===== config.mk =====
export PLATFORM = ihp-sg13g2
export DESIGN_NAME = alu_exec_stage
export DESIGN_NICKNAME = d
export VERILOG_FILES = /design/src/rtl/alu_exec_stage.sv
export SDC_FILE = /design/constraint.sdc
export NUM_CORES = 1
export LEC_CHECK = 0
export ABC_AREA = 0
export CORE_MARGIN = 24
export CORE_UTILIZATION = 65
export CTS_CLUSTER_DIAMETER = 60
export DETAILED_ROUTE_END_ITERATION = 10
export DONT_BUFFER_PORTS = 1
export PLACE_DENSITY = 0.81
export SLEW_MARGIN = 20
export SYNTH_ARGS = -nofsm -noshare
export SYNTH_HDL_FRONTEND = slang
export SYNTH_SLANG_ARGS = --single-unit

===== constraint.sdc =====
create_clock -name clk -period 3.3 [get_ports clk]
set_input_delay 0.33 -clock clk [delete_from_list [all_inputs] [get_ports clk]]
set_output_delay 0.33 -clock clk [all_outputs]
set_load 0.02 [all_outputs]

===== src/rtl/alu_exec_stage.sv =====
// ALU execute stage: registers the result of a decoded ALU op behind a valid/ready handshake.
// Optional iterative shift-add multiply for code 011 is enabled by defining ALU_EXEC_MUL_EN.
module alu_exec_stage #(
    parameter int unsigned WIDTH = 32
) (
    input  logic             clk,
    input  logic             reset,
    input  logic             in_valid,
    output logic             in_ready,
    input  logic [2:0]       alu_funct,
    input  logic [WIDTH-1:0] op_a,
    input  logic [WIDTH-1:0] op_b,
    output logic             out_valid,
    input  logic             out_ready,
    output logic [WIDTH-1:0] result,
    output logic             zero,
    output logic             overflow,
    output logic             illegal,
    output logic             busy
);

    localparam logic [2:0] FN_AND = 3'b000;
    localparam logic [2:0] FN_OR  = 3'b001;
    localparam logic [2:0] FN_ADD = 3'b010;
    localparam logic [2:0] FN_SUB = 3'b110;
    localparam logic [2:0] FN_SLT = 3'b111;
    localparam logic [2:0] FN_NOR = 3'b100;
    localparam logic [2:0] FN_XOR = 3'b101;

    typedef enum logic [1:0] {S_IDLE, S_HOLD, S_CALC} state_e;

    state_e           state_q, state_d;
    logic [WIDTH-1:0] result_q, result_d;
    logic             zero_q, zero_d;
    logic             overflow_q, overflow_d;
    logic             illegal_q, illegal_d;

    logic             accept;
    logic             start_mul;
    logic [WIDTH-1:0] alu_res;
    logic             alu_ovf;
    logic             alu_ill;
    logic [WIDTH-1:0] sum;
    logic [WIDTH-1:0] b_neg;
    logic [WIDTH-1:0] diff;
    logic             slt;

    assign accept = in_valid && in_ready;

`ifdef ALU_EXEC_MUL_EN
    localparam logic [2:0]   FN_MUL = 3'b011;
    localparam int unsigned  CNT_W  = $clog2(WIDTH);
    localparam logic [CNT_W-1:0] CNT_LAST = CNT_W'(WIDTH - 1);

    logic [WIDTH-1:0] mcand_q, mcand_d;
    logic [WIDTH-1:0] mplier_q, mplier_d;
    logic [WIDTH-1:0] acc_q, acc_d;
    logic [CNT_W-1:0] cnt_q, cnt_d;
    logic [WIDTH-1:0] acc_step;
    logic             mul_done;

    assign start_mul = accept && (alu_funct == FN_MUL);
    assign acc_step  = acc_q + (mplier_q[0] ? mcand_q : '0);
    assign mul_done  = (state_q == S_CALC) && (cnt_q == CNT_LAST);
`else
    assign start_mul = 1'b0;
`endif

    // Single-cycle ALU functions; SUB adds the two's complement so its sign feeds overflow
    always_comb begin
        sum     = op_a + op_b;
        b_neg   = ~op_b + WIDTH'(1);
        diff    = op_a + b_neg;
        slt     = $signed(op_a) < $signed(op_b);
        alu_res = '0;
        alu_ovf = 1'b0;
        alu_ill = 1'b0;
        case (alu_funct)
            FN_AND: alu_res = op_a & op_b;
            FN_OR:  alu_res = op_a | op_b;
            FN_ADD: begin
                alu_res = sum;
                alu_ovf = (op_a[WIDTH-1] == op_b[WIDTH-1]) && (sum[WIDTH-1] != op_a[WIDTH-1]);
            end
            FN_SUB: begin
                alu_res = diff;
                alu_ovf = (op_a[WIDTH-1] == b_neg[WIDTH-1]) && (diff[WIDTH-1] != op_a[WIDTH-1]);
            end
            FN_SLT: alu_res = {{(WIDTH-1){1'b0}}, slt};
            FN_NOR: alu_res = ~(op_a | op_b);
            FN_XOR: alu_res = op_a ^ op_b;
`ifdef ALU_EXEC_MUL_EN
            FN_MUL: alu_res = '0;
`endif
            default: alu_ill = 1'b1;
        endcase
    end

    // State register
    always_ff @(posedge clk) begin
        if (reset) begin
            state_q <= S_IDLE;
        end else begin
            state_q <= state_d;
        end
    end

    // Next-state logic
    always_comb begin
        state_d = state_q;
        case (state_q)
            S_IDLE: if (accept) state_d = start_mul ? S_CALC : S_HOLD;
            S_HOLD: begin
                if (out_ready) state_d = accept ? (start_mul ? S_CALC : S_HOLD) : S_IDLE;
            end
`ifdef ALU_EXEC_MUL_EN
            S_CALC: if (mul_done) state_d = S_HOLD;
`endif
            default: state_d = S_IDLE;
        endcase
    end

    // Handshake and status outputs
    always_comb begin
        in_ready  = (state_q == S_IDLE) || ((state_q == S_HOLD) && out_ready);
        out_valid = (state_q == S_HOLD);
`ifdef ALU_EXEC_MUL_EN
        busy      = (state_q == S_CALC);
`else
        busy      = 1'b0;
`endif
        result    = result_q;
        zero      = zero_q;
        overflow  = overflow_q;
        illegal   = illegal_q;
    end

    // Result/flag next values; the register holds its value unless a result is loaded
    always_comb begin
        result_d   = result_q;
        zero_d     = zero_q;
        overflow_d = overflow_q;
        illegal_d  = illegal_q;
        if (accept && !start_mul) begin
            result_d   = alu_res;
            zero_d     = (alu_res == '0);
            overflow_d = alu_ovf;
            illegal_d  = alu_ill;
        end
`ifdef ALU_EXEC_MUL_EN
        mcand_d  = mcand_q;
        mplier_d = mplier_q;
        acc_d    = acc_q;
        cnt_d    = cnt_q;
        if (start_mul) begin
            mcand_d  = op_a;
            mplier_d = op_b;
            acc_d    = '0;
            cnt_d    = '0;
        end else if (state_q == S_CALC) begin
            mcand_d  = mcand_q << 1;
            mplier_d = mplier_q >> 1;
            acc_d    = acc_step;
            cnt_d    = cnt_q + CNT_W'(1);
            if (mul_done) begin
                result_d   = acc_step;
                zero_d     = (acc_step == '0);
                overflow_d = 1'b0;
                illegal_d  = 1'b0;
            end
        end
`endif
    end

    // Datapath registers
    always_ff @(posedge clk) begin
        if (reset) begin
            result_q   <= '0;
            zero_q     <= 1'b0;
            overflow_q <= 1'b0;
            illegal_q  <= 1'b0;
`ifdef ALU_EXEC_MUL_EN
            mcand_q    <= '0;
            mplier_q   <= '0;
            acc_q      <= '0;
            cnt_q      <= '0;
`endif
        end else begin
            result_q   <= result_d;
            zero_q     <= zero_d;
            overflow_q <= overflow_d;
            illegal_q  <= illegal_d;
`ifdef ALU_EXEC_MUL_EN
            mcand_q    <= mcand_d;
            mplier_q   <= mplier_d;
            acc_q      <= acc_d;
            cnt_q      <= cnt_d;
`endif
        end
    end

endmodule


# ---- Word-level counts from Yosys, hierarchy flattened
# Index checks and enable logic that the tools add are counted.
dict set report word_totals {
  register_bits 37
  output_inout_bits 38
}
dict set report op_classes {
  n_addsub 3
  magnitude_cmp 1
  eq_ne 13
  muxes 7
  bitwise 5
  reduce_logical 10
}
# cell count
set ops {}
lappend ops {{one-hot mux 32 bit (7 select lines)} 1}
lappend ops {{adder 32 bit} 2}
lappend ops {{NOT 32 bit} 2}
lappend ops {{adder 32 x 1 -> 32 bit, second input constant} 1}
lappend ops {{AND 32 bit} 1}
lappend ops {{logical NOT 32 bit} 1}
lappend ops {{less-than comparator 32 bit} 1}
lappend ops {{bitwise OR 32 bit} 1}
lappend ops {{XOR 32 bit} 1}
lappend ops {{equality test 3 bit, second input constant} 4}
lappend ops {{OR reduction 7 bit} 1}
lappend ops {{logical AND 1 bit} 4}
lappend ops {{2-to-1 mux 2 bit} 2}
lappend ops {{one-hot mux 2 bit (2 select lines)} 1}
lappend ops {{equality test 3 x 1 -> 1 bit, second input constant} 1}
lappend ops {{equality test 3 x 2 -> 1 bit, second input constant} 1}
lappend ops {{logical NOT 3 bit} 1}
lappend ops {{equality test 1 bit} 2}
lappend ops {{equality test 2 x 1 -> 1 bit, second input constant} 1}
lappend ops {{logical NOT 2 bit} 1}
lappend ops {{2-to-1 mux 1 bit} 2}
lappend ops {{!= test 1 bit} 2}
lappend ops {{!= test 2 x 1 -> 1 bit, second input constant} 1}
lappend ops {{!= test 2 bit, second input constant} 1}
lappend ops {{3 further kinds} 3}

# ---- Depth between registers and ports, before layout
# Gate-level depths: netlist of the first run.
dict set report depth {
  depth_word 7
  mapped_depth 22
  depth_no_buf 17
}

# ---- Worst setup path after synthesis of the first run
# OpenSTA, ideal clock, no wires.
dict set report synth_timing {
  kind {input -> register}
  startpoint {input port op_b[2]}
  endpoint {register zero_q (netlist: zero)}
  setup_ps 127
  t_arrival_ps 2934
  setup_slack_ps 239
  path_stages 20
  path_buffers 3
  cell_sequence {buf_8 > nor4_2 > buf_8 > nand2_2 > a221oi_1 > a21o_1 > a21o_2 > nand3_1 > a221oi_1 > a21oi_2 > o21ai_1 > buf_4 > mux2_1 > a221oi_1 > and4_1 > nand4_1 > or3_1 > nor4_2 > nand4_1 > o21ai_1}
}
dict set report synth_via {
  elab_chain_len 5
}
# element line_no
set synth_rtl {}
lappend synth_rtl {{from (decl)} 12} ;# input logic [WIDTH-1:0] op_b,
lappend synth_rtl {{NOT 32 bit} 72} ;# b_neg = ~op_b + WIDTH'(1);
lappend synth_rtl {{adder 32 x 1 -> 32 bit} 72}
lappend synth_rtl {{adder 32 bit} 73} ;# diff = op_a + b_neg;
lappend synth_rtl {{one-hot mux 32 bit (7 select lines) (*)} 78} ;# case (alu_funct)
lappend synth_rtl {{logical NOT 32 bit (*)} 146} ;# zero_d = (alu_res == '0);
lappend synth_rtl {{to (signal assigned)} 190} ;# zero_q <= zero_d;
lappend synth_rtl {{to (decl)} 34} ;# logic zero_q, zero_d;
# Mark *: on every way between the ends. The rest lies on a longest branch, timed or not.
# A chain may end at the register's enable or synchronous reset.

# ---- Final worst setup path of the first run
dict set report layout_timing {
  startpoint {input port op_b[0]}
  endpoint {register zero_q (netlist: zero)}
}
# Same word-level chain as after synthesis.

==> impl_results.md, run 1 <==
- Peak supply drop: 2.320 mV
- Highest metal used: Metal5
- CP Data Arrival Time: 3.19 ns
- IO Port Bufs: 0
- Final Core Density: 66.58%
- Tap cells: 0
- Final hold viol count: 0
- Fill cells: 1,344
- Register bit total from synthesis: 36
- Most common cell in the netlist: nor2_1
- Via count: 10.92k
- Buf+Inv Stages, Crit Path: 3
- Share of layout cells above drive strength 1: 2.327%
- Crit-path cells: nor4_2 -> buf_8 -> buf_2 -> and2_1 -> xnor2_1 -> a21o_2 -> nand3_1 -> a221oi_1 -> a21oi_2 -> o21ai_1 -> buf_1 -> nand2_2 -> mux2_1 -> a221oi_1 -> nand4_1 -> or3_1 -> nor4_2 -> nand4_1 -> o21ai_1
- Synthesized area: 15,420 um2
- Yosys top cell area share: 11.44%
- Top delay family on crit path: simple AND/OR/NAND/NOR gates
- Post-route DRC: 0
- Synth cell count leaders: nor2_1, o21ai_1, nand2_1, a21oi_1, buf_1
- Core Area: 23,220 um2
- Die width: 202 um
- P&R area growth vs syn: 0.3059%
- Io pins: 109
- Root Buffer: buf_8
- Ant. Diodes: 0
- Post-synth top area cell: dfrbpq_1
- Crit. End Element: flip-flop
- Yosys warnings: 1
- Maximum clock rate: 0.3172 GHz
- Skew-Pair Late Insertion Delay: 0.17 ns
- RD Place Congestion: 0.5476
- Initial DRC Count: 948
- CTS tree: done
- Fin nets: 1,573
- First-pass DRT Iterations: 5
- Initial antenna violation count: 0
- DIE AREA: 40,800 um2
- Top cells by area, synth: dfrbpq_1, o21ai_1, nor2_1
- Final setup violation count: 0
- Die span in y: 202 um
- Highest-delay cell along the critical path: a221oi_1
- Startpoint types: input pin
- Leakage: 530.7 nW
- Setup tns final: 0 ns
- CP required: 3.34 ns
- Metal4 wire len: 3140 um
- Unrepaired setup endpoints after global routing: false
- Worst slew pin tran: 0.4519 ns
- Min Tclk post-route: 3.152 ns
- Design Area, Final: 15,460 um2
- Gate Count Post-Synth: 1,504
- Relative max-transition margin: 81.98%
- Grt ovf: 0
- Metal2 Wirelength: 18,080 um
- Largest net degree at the start of global routing: 44
- Pwr/cell area: 106.0 nW/um2
- Yosys cell types: 39
- Worst Setup Path Type: in -> reg
- Largest fanout on the critical path: 11
- Seq/Total Area, Yosys: 11.44%
- Vias in the first global route: 9,823
- Syn Area/Cell: 10.25 um2
- H-tree levels: 3
- First-pass GRT wire length: 63,380 um
- CTS buffer count: 9
- Tcrit/Tclk final: 95.53%
- Clock skew: 0.001446 ns
- Ys flop type: dfrbpq_1
- Hold Crit Class: in -> reg
- Worst-path clk slew: 0.03 ns
- Vias per cell: 7.262
- Row cnt: 40
- Max incr delay on CP: 0.24 ns
- Post-detail-place hpwl: 32,700 um
- Fin. max-slew vios: 0
- Placed cell areas: 15,100 um2
- Initial core utilization: 66.37%
- Clock buffer depth: 2
- Routed Antenna Nets: 0
- Clock sink total: 36
- Routed WL per cell: 27.00 um
- Pins over their fanout limit: 0
- Metal3 WL: 19,260 um
- WL final: 40,610 um
- Run status: finished, final reports clean
- GRT Total Usage: 12.61%
- Max Cap Viol: 0
- Cts hold-fix bufs: 0
[flip-flops by register name, indices dropped and copies added (netlist names)]
register,count
illegal,1
result,32
state_q,1
overflow,1
zero,1
[final cells by class]
| type | instances | area (um2) | share of cell area, % |
|---|---|---|---|
| Multi-Input combinational cell | 1248 | 12040 | 77.87 |
| Sequential cell | 36 | 1764 | 11.41 |
| Timing Repair Buffer | 106 | 805.6 | 5.210 |
| Inverter | 64 | 350.2 | 2.265 |
| Tie cell | 37 | 268.5 | 1.737 |
| Clock buffer | 9 | 212.3 | 1.373 |
| Clock inverter | 4 | 21.77 | 0.1408 |
[cells by family after synthesis]
logic type	count (synthesis)	share of synthesized area [%]
AOI/OAI and AO/OA	468	31.14
xor gates and xnor gates	59	5.556
buffers and inverters	218	10.41
DFF	36	11.44
muxes	12	1.413
other	2	0.09417
and+or+nand+nor	709	39.95
[per-layer routing]
layer	up-vias	global-route usage, %
Metal1	5259	-
Metal2	5056	29.96
Metal3	593	20.75
Metal4	14	0.6585
Metal5	-	0.07581
[what timing repair did]
item,in CTS,in global routing
gates resized for setup,0,3
endpoints found under the setup margin,0,3
setup buffers,0,15
hold endpoints to repair,0,0
[power breakdown]
group | switching (mW) | total (mW) | internal [mW]
clock network | 0.116 | 0.320 | 0.203
registers | 0.0359 | 0.666 | 0.630
logic | 0.398 | 0.654 | 0.255
[metrics by stage]
step           hold WS (ns)  cells  setup WS (ns)  power, mW
2_1_floorplan        0.3274   1539         0.2386      1.218
3_3_place_gp         0.3637   1476        0.04372      1.283
6_report             0.2184   1504         0.1475      1.639
4_1_cts              0.2209   1489         0.1763      1.619
5_1_grt              0.2219   1504       0.003657      1.724
3_5_place_dp         0.3676   1476       0.005933      1.296
[worst paths after layout]
path                                         startpoint                endpoint  slack, ns  cells after the start
worst min register to register        zero$_SDFFE_PP0P_       zero$_SDFFE_PP0P_       0.37                      2
worst max-delay path                            op_b[0]       zero$_SDFFE_PP0P_       0.15                     19
worst min-delay path                              reset  result[9]$_SDFFE_PP0P_       0.22                      1
worst max register to register  state_q[0]$_SDFFE_PP0P_       zero$_SDFFE_PP0P_       0.76                     13
[cell usage in the layout (no fill, tap or decap), types with 2 or more instances in the layout]
master and instances:
inv_1 67, nor2b_1 21, a221oi_1 61, or4_1 10, or3_1 10, nor4_2 4, nor2_1 213, and3_1 13
mux2_1 12, nand3_1 42, and4_1 9, nand2_1 153, nor3_1 75, buf_1 97, a21oi_1 146, xnor2_1 35
nor2_2 3, buf_8 10, tiehi 36, dfrbpq_1 36, a21oi_2 2, a22oi_1 39, a21o_1 39, and2_1 36
o21ai_1 180, nand2b_1 39, nand4_1 26, nand3b_1 12, or2_1 18, xor2_1 24, nand2_2 3, nor4_1 19
buf_2 7
(Power assumes the default switching activity.)
==> run 2: changes to the inputs <==
--- a/config.mk
+++ b/config.mk
@@ -6,12 +6,13 @@
 export NUM_CORES = 1
 export LEC_CHECK = 0
 export ABC_AREA = 0
-export CORE_MARGIN = 24
+export CORE_MARGIN = 20
 export CORE_UTILIZATION = 65
 export CTS_CLUSTER_DIAMETER = 60
 export DETAILED_ROUTE_END_ITERATION = 10
 export DONT_BUFFER_PORTS = 1
 export PLACE_DENSITY = 0.81
+export SETUP_SLACK_MARGIN = 0.2
 export SLEW_MARGIN = 20
 export SYNTH_ARGS = -nofsm -noshare
 export SYNTH_HDL_FRONTEND = slang
==> run 2 against run 1 <==
Power rose by 0.89%. Wire length grew 1.9%. Clock power hardly changed. Combinational power rose by 2%. Count of clock-buffer cells in the layout did not move. Worst hold slack improved by 0.0025 ns. Register-to-register slack better by 0.10 ns. Highest routed layer unchanged. Worst setup slack improved by 0.068 ns. Critical endpoint unchanged. Fmax increased by 2.2%. Utilization rose by 0.47 points.
==> impl_results.md, run 2 (same netlist as run 1, synthesis figures left out) <==
- Layout Cells excl Fill: 1,510
- Clock sink total: 36
- Die span in y: 194 um
- GRT Total Usage: 14.21%
- Final hold viol count: 0
- Core Area: 23,220 um2
- Routed WL per cell: 27.39 um
- Io pins: 109
- Startpoint types: input pin
- Share of layout cells above drive strength 1: 3.046%
- CTS buffer count: 9
- Largest fanout on the critical path: 13
- CP required: 3.34 ns
- CTS tree: done
- Fill cells: 1,290
- Run status: finished, final reports clean
- Worst Setup Path Type: in -> reg
- Setup tns final: 0 ns
- Max reg flops: 32
- WL final: 41,370 um
- Pwr/cell area: 106.2 nW/um2
- Min Tclk post-route: 3.084 ns
- Hold Crit Class: in -> reg
- IO Port Bufs: 0
- Highest-count cells in the layout ignoring fill and taps: nor2_1, o21ai_1, nand2_1
- Commonest non-fill, non-tap cell in the layout: nor2_1
- H-tree levels: 3
- Pins over their fanout limit: 0
- Initial antenna violation count: 0
- First-pass GRT wire length: 64,170 um
- Maximum clock rate: 0.3243 GHz
- Vias in the first global route: 10.12k
- Post-route DRC: 0
- Via count: 11.08k
- Row cnt: 40
- Worst-path clk slew: 0.03 ns
- Grt ovf: 0
- Ant. Diodes: 0
- First-pass DRT Iterations: 5
- Final setup violation count: 0
- Relative max-transition margin: 81.22%
- Root Buffer: buf_8
- Vias per cell: 7.340
- Fin. max-slew vios: 0
- Fin nets: 1,579
- Crit. End Element: flip-flop
- Clock skew: 0.001118 ns
- Die width: 194 um
- P&R area growth vs syn: 1.012%
- Routed Antenna Nets: 0
- Worst slew pin tran: 0.4710 ns
- Cts hold-fix bufs: 0
- DIE AREA: 37,640 um2
- Max Cap Viol: 0
- Leakage: 535.3 nW
- CP Data Arrival Time: 3.12 ns
- Post-Place Cells: 1,471
- Initial core utilization: 66.37%
- Post-detail-place hpwl: 32,940 um
- Clock buffer depth: 2
- Largest net degree at the start of global routing: 44
- Unrepaired setup endpoints after global routing: true
- RD Place Congestion: 0.5122
- Tap cells: 0
- Peak supply drop: 3.016 mV
- Initial DRC Count: 1,116
- Skew-Pair Late Insertion Delay: 0.17 ns
- Tcrit/Tclk final: 93.45%
==> run 2: changes by cell type in the layout (fill, tap and decap cells not counted) <==
cell / delta
buf_4: +4
buf_2: +3
nor4_1: -2
nor4_2: +2
and2_1: -1
and2_2: +1
buf_1: -1
nor3_1: -1
nor3_2: +1
==> run 2: cell type report <==
| type | count | area (um2) | area share [%] |
|---|---|---|---|
| Tie cell | 37 | 268.5 | 1.725 |
| Clock inverter | 4 | 21.77 | 0.1398 |
| Sequential cell | 36 | 1764 | 11.33 |
| Clock buffer | 9 | 212.3 | 1.363 |
| Inverter | 64 | 350.2 | 2.249 |
| Timing Repair Buffer | 112 | 883.6 | 5.675 |
| Multi-Input combinational cell | 1248 | 12070 | 77.52 |
==> run 2: worst paths after layout <==
kind	startpoint	end	slack (ns)	cells after the start
min	reset	result[9]$_SDFFE_PP0P_	0.22	1
max reg2reg	state_q[0]$_SDFFE_PP0P_	zero$_SDFFE_PP0P_	0.86	13
max	op_b[1]	zero$_SDFFE_PP0P_	0.22	20
min reg2reg	zero$_SDFFE_PP0P_	zero$_SDFFE_PP0P_	0.37	2
==> run 2: worst max-delay path, stage by stage <==
cell and delay [ns]:
nor2_1 0.08, o21ai_1 0.09, buf_2 0.12, buf_1 0.08
a21o_1 0.13, a221oi_1 0.31, buf_1 0.18, or3_1 0.10
a21oi_1 0.07, a221oi_1 0.18, o21ai_1 0.08, a21oi_1 0.18
and4_1 0.21, nand4_1 0.17, nor4_2 0.17, nand4_1 0.13
or3_1 0.17, nor4_2 0.15, nand4_1 0.12, o21ai_1 0.10
==> run 2: metal layers <==
layer	global-route usage (%)	up-vias	wire length [um]
Metal5	0.1610	-	356
Metal4	0.6723	36	3787
Metal1	-	5264	-
Metal2	33.68	5079	18030
Metal3	23.44	704	19190
==> run 2: stage by stage <==
stage                     setup slack, ns  instance area (um2)  power [mW]  hold slack [ns]  util (%)
after floorplan                    0.2386                15670       1.218           0.3274         -
after global placement            0.05253                15070       1.283           0.3593     64.88
after detailed placement         -0.03115                15070       1.299           0.3627     64.88
after CTS                          0.2091                15330       1.622           0.2215     66.00
after global routing              0.07162                15570       1.739           0.2181     67.05
final                              0.2160                15570       1.654           0.2209     67.05
==> run 2: what timing repair did <==
| item | 4_1_cts | 5_1_grt |
|---|---|---|
| setup buffers | 2 | 24 |
| setup endpoints to repair | 2 | 8 |
| hold endpoints to repair | 0 | 0 |
| pin swaps | 1 | 30 |
| resized for setup | 2 | 14 |
==> run 2: report_power, final <==
| group | internal [mW] | switching, mW | total, mW |
|---|---|---|---|
| clock | 0.203 | 0.117 | 0.321 |
| combinational | 0.261 | 0.406 | 0.668 |
| sequential | 0.630 | 0.0355 | 0.665 |
==> run 3: changes to the inputs <==
==> constraint.sdc (replaced) <==
create_clock -name clk -period 3.7 [get_ports clk]
set_input_delay 0.37 -clock clk [delete_from_list [all_inputs] [get_ports clk]]
set_output_delay 0.37 -clock clk [all_outputs]
set_load 0.02 [all_outputs]
==> run 3 against run 2 <==
Highest routed layer unchanged. Non-clock buffer count fell by 57. Clock power fell by 11%. Largest cell class unchanged. Design area fell by 3.3%.
==> impl_results.md, run 3 (same netlist as run 1, synthesis figures left out) <==
- Hold Path Depth: 1
- Initial DRC Count: 1,067
- Fin nets: 1,522
- Worst-path clk slew: 0.03 ns
- P&R area growth vs syn: -2.271%
- R2R cell count: 13
- CTS buffer count: 9
- Metal4 wire len: 4263 um
- Die span in y: 194 um
- Io pins: 109
- Crit. End Element: flip-flop
- Leakage: 549.6 nW
- Row cnt: 40
- Hold Crit Class: in -> reg
- Crit-path cells: nand2_1 -> o21ai_1 -> a21oi_1 -> a221oi_1 -> a21oi_1 -> a21oi_1 -> xnor2_1 -> a21o_1 -> a221oi_1 -> and4_1 -> nand4_1 -> nor4_1 -> nand4_1 -> or3_1 -> nor4_2 -> nand4_1 -> o21ai_1
- IO Port Bufs: 0
- Worst Setup Path Type: in -> reg
- Stages on the worst setup path: 17
- Final Core Density: 64.87%
- H-tree levels: 3
- RD Place Congestion: 0.5346
- Unrepaired setup endpoints after global routing: false
- Peak supply drop: 1.602 mV
- Ant. Diodes: 0
- Vias per cell: 7.493
- Grt ovf: 0
- Relative max-transition margin: 80.79%
- Worst slew pin tran: 0.4816 ns
- CP required: 3.74 ns
- Buf+Inv Stages, Crit Path: 0
- Via count: 10.89k
- Tot Pwr: 1.446 mW
- Clock skew: 0.002223 ns
- Clock sink total: 36
- First-pass GRT wire length: 62,220 um
- CP Data Arrival Time: 3.36 ns
- Cts hold-fix bufs: 0
- Largest net degree at the start of global routing: 44
- Core Area: 23,220 um2
- Min Tclk post-route: 3.322 ns
- Tcrit/Tclk final: 89.77%
- DIE AREA: 37,640 um2
- Post-detail-place hpwl: 32,440 um
- GRT Total Usage: 13.89%
- First-pass DRT Iterations: 5
- Vias in the first global route: 9,772
- Max Cap Viol: 0
- Final hold viol count: 0
- Placed cell areas: 14,790 um2
- Metal3 WL: 19,050 um
- Pins over their fanout limit: 0
- Metal2 Wirelength: 17,100 um
- Routed Antenna Nets: 0
- Fin. max-slew vios: 0
- Max reg flops: 32
- Root Buffer: buf_8
- Die width: 194 um
- Share of layout cells above drive strength 1: 1.721%
- Post-route DRC: 0
- Pwr/cell area: 95.99 nW/um2
- Design Area, Final: 15,070 um2
- Final setup violation count: 0
- Setup tns final: 0 ns
- Top delay family on crit path: compound AO/OA/AOI/OAI gates
- Initial antenna violation count: 0
- Highest-delay cell along the critical path: a221oi_1
- Routed WL per cell: 27.88 um
- WL final: 40,510 um
- Commonest non-fill, non-tap cell in the layout: nor2_1
- Startpoint types: input pin
- Clock buffer depth: 2
- CTS tree: done
- Max incr delay on CP: 0.29 ns
- Highest-count cells in the layout ignoring fill and taps: nor2_1, o21ai_1, nand2_1
- Skew-Pair Late Insertion Delay: 0.17 ns
- Largest fanout on the critical path: 7
- Tap cells: 0
- Maximum clock rate: 0.3011 GHz
- Run status: finished, final reports clean
- Initial core utilization: 66.37%
- Hold_ws: 0.2567 ns
run 3: layout make-up:
cell class	count	area, um2
Multi-Input combinational cell	1248	12030
Fill cell	1374	8159
Sequential cell	36	1764
Timing Repair Buffer	55	415.5
Inverter	64	350.2
Tie cell	37	268.5
Clock buffer	9	212.3
Clock inverter	4	21.77
run 3: worst register-to-register path, stage by stage (launching register included):
cell	delay [ns]
dfrbpq_1	0.22
nand2b_1	0.17
nand2_1	0.25
or4_1	0.27
or4_1	0.17
nor3_1	0.16
and4_1	0.21
nand4_1	0.15
nor4_1	0.19
nand4_1	0.15
or3_1	0.18
nor4_2	0.11
nand4_1	0.14
o21ai_1	0.11
run 3: final timing paths:
kind | startpoint | end | slack, ns
worst min-delay path | reset | state_q[0]$_SDFFE_PP0P_ | 0.26
worst max register to register | state_q[0]$_SDFFE_PP0P_ | zero$_SDFFE_PP0P_ | 1.10
worst min register to register | result[27]$_SDFFE_PP0P_ | result[27]$_SDFFE_PP0P_ | 0.36
worst max-delay path | op_a[0] | zero$_SDFFE_PP0P_ | 0.38
run 3: timing repair:
item,CTS,global route
endpoints found under the setup margin,0,2
setup buffers,0,3
resized for setup,0,0
run 3: per-layer routing:
metal	track usage, %	vias to the layer above	part of all wire, %
Metal3	22.82	734	47
Metal4	0.9605	13	11
Metal2	32.95	4975	42
Metal1	-	5166	-
Metal5	0	-	0.22
run 3: where the power goes:
group | switching, mW | internal [mW] | total (mW)
registers | 0.0322 | 0.562 | 0.594
logic | 0.351 | 0.214 | 0.566
clock network | 0.105 | 0.181 | 0.287
total | 0.488 | 0.957 | 1.45
run 3: per-stage QoR:
| step | std cells | setup WS, ns |
|---|---|---|
| global route | 1453 | 0.1658 |
| detailed placement | 1437 | 0.2064 |
| global placement | 1437 | 0.2672 |
| CTS | 1450 | 0.3803 |
| finish | 1453 | 0.3784 |
| floorplan | 1539 | 0.5986 |
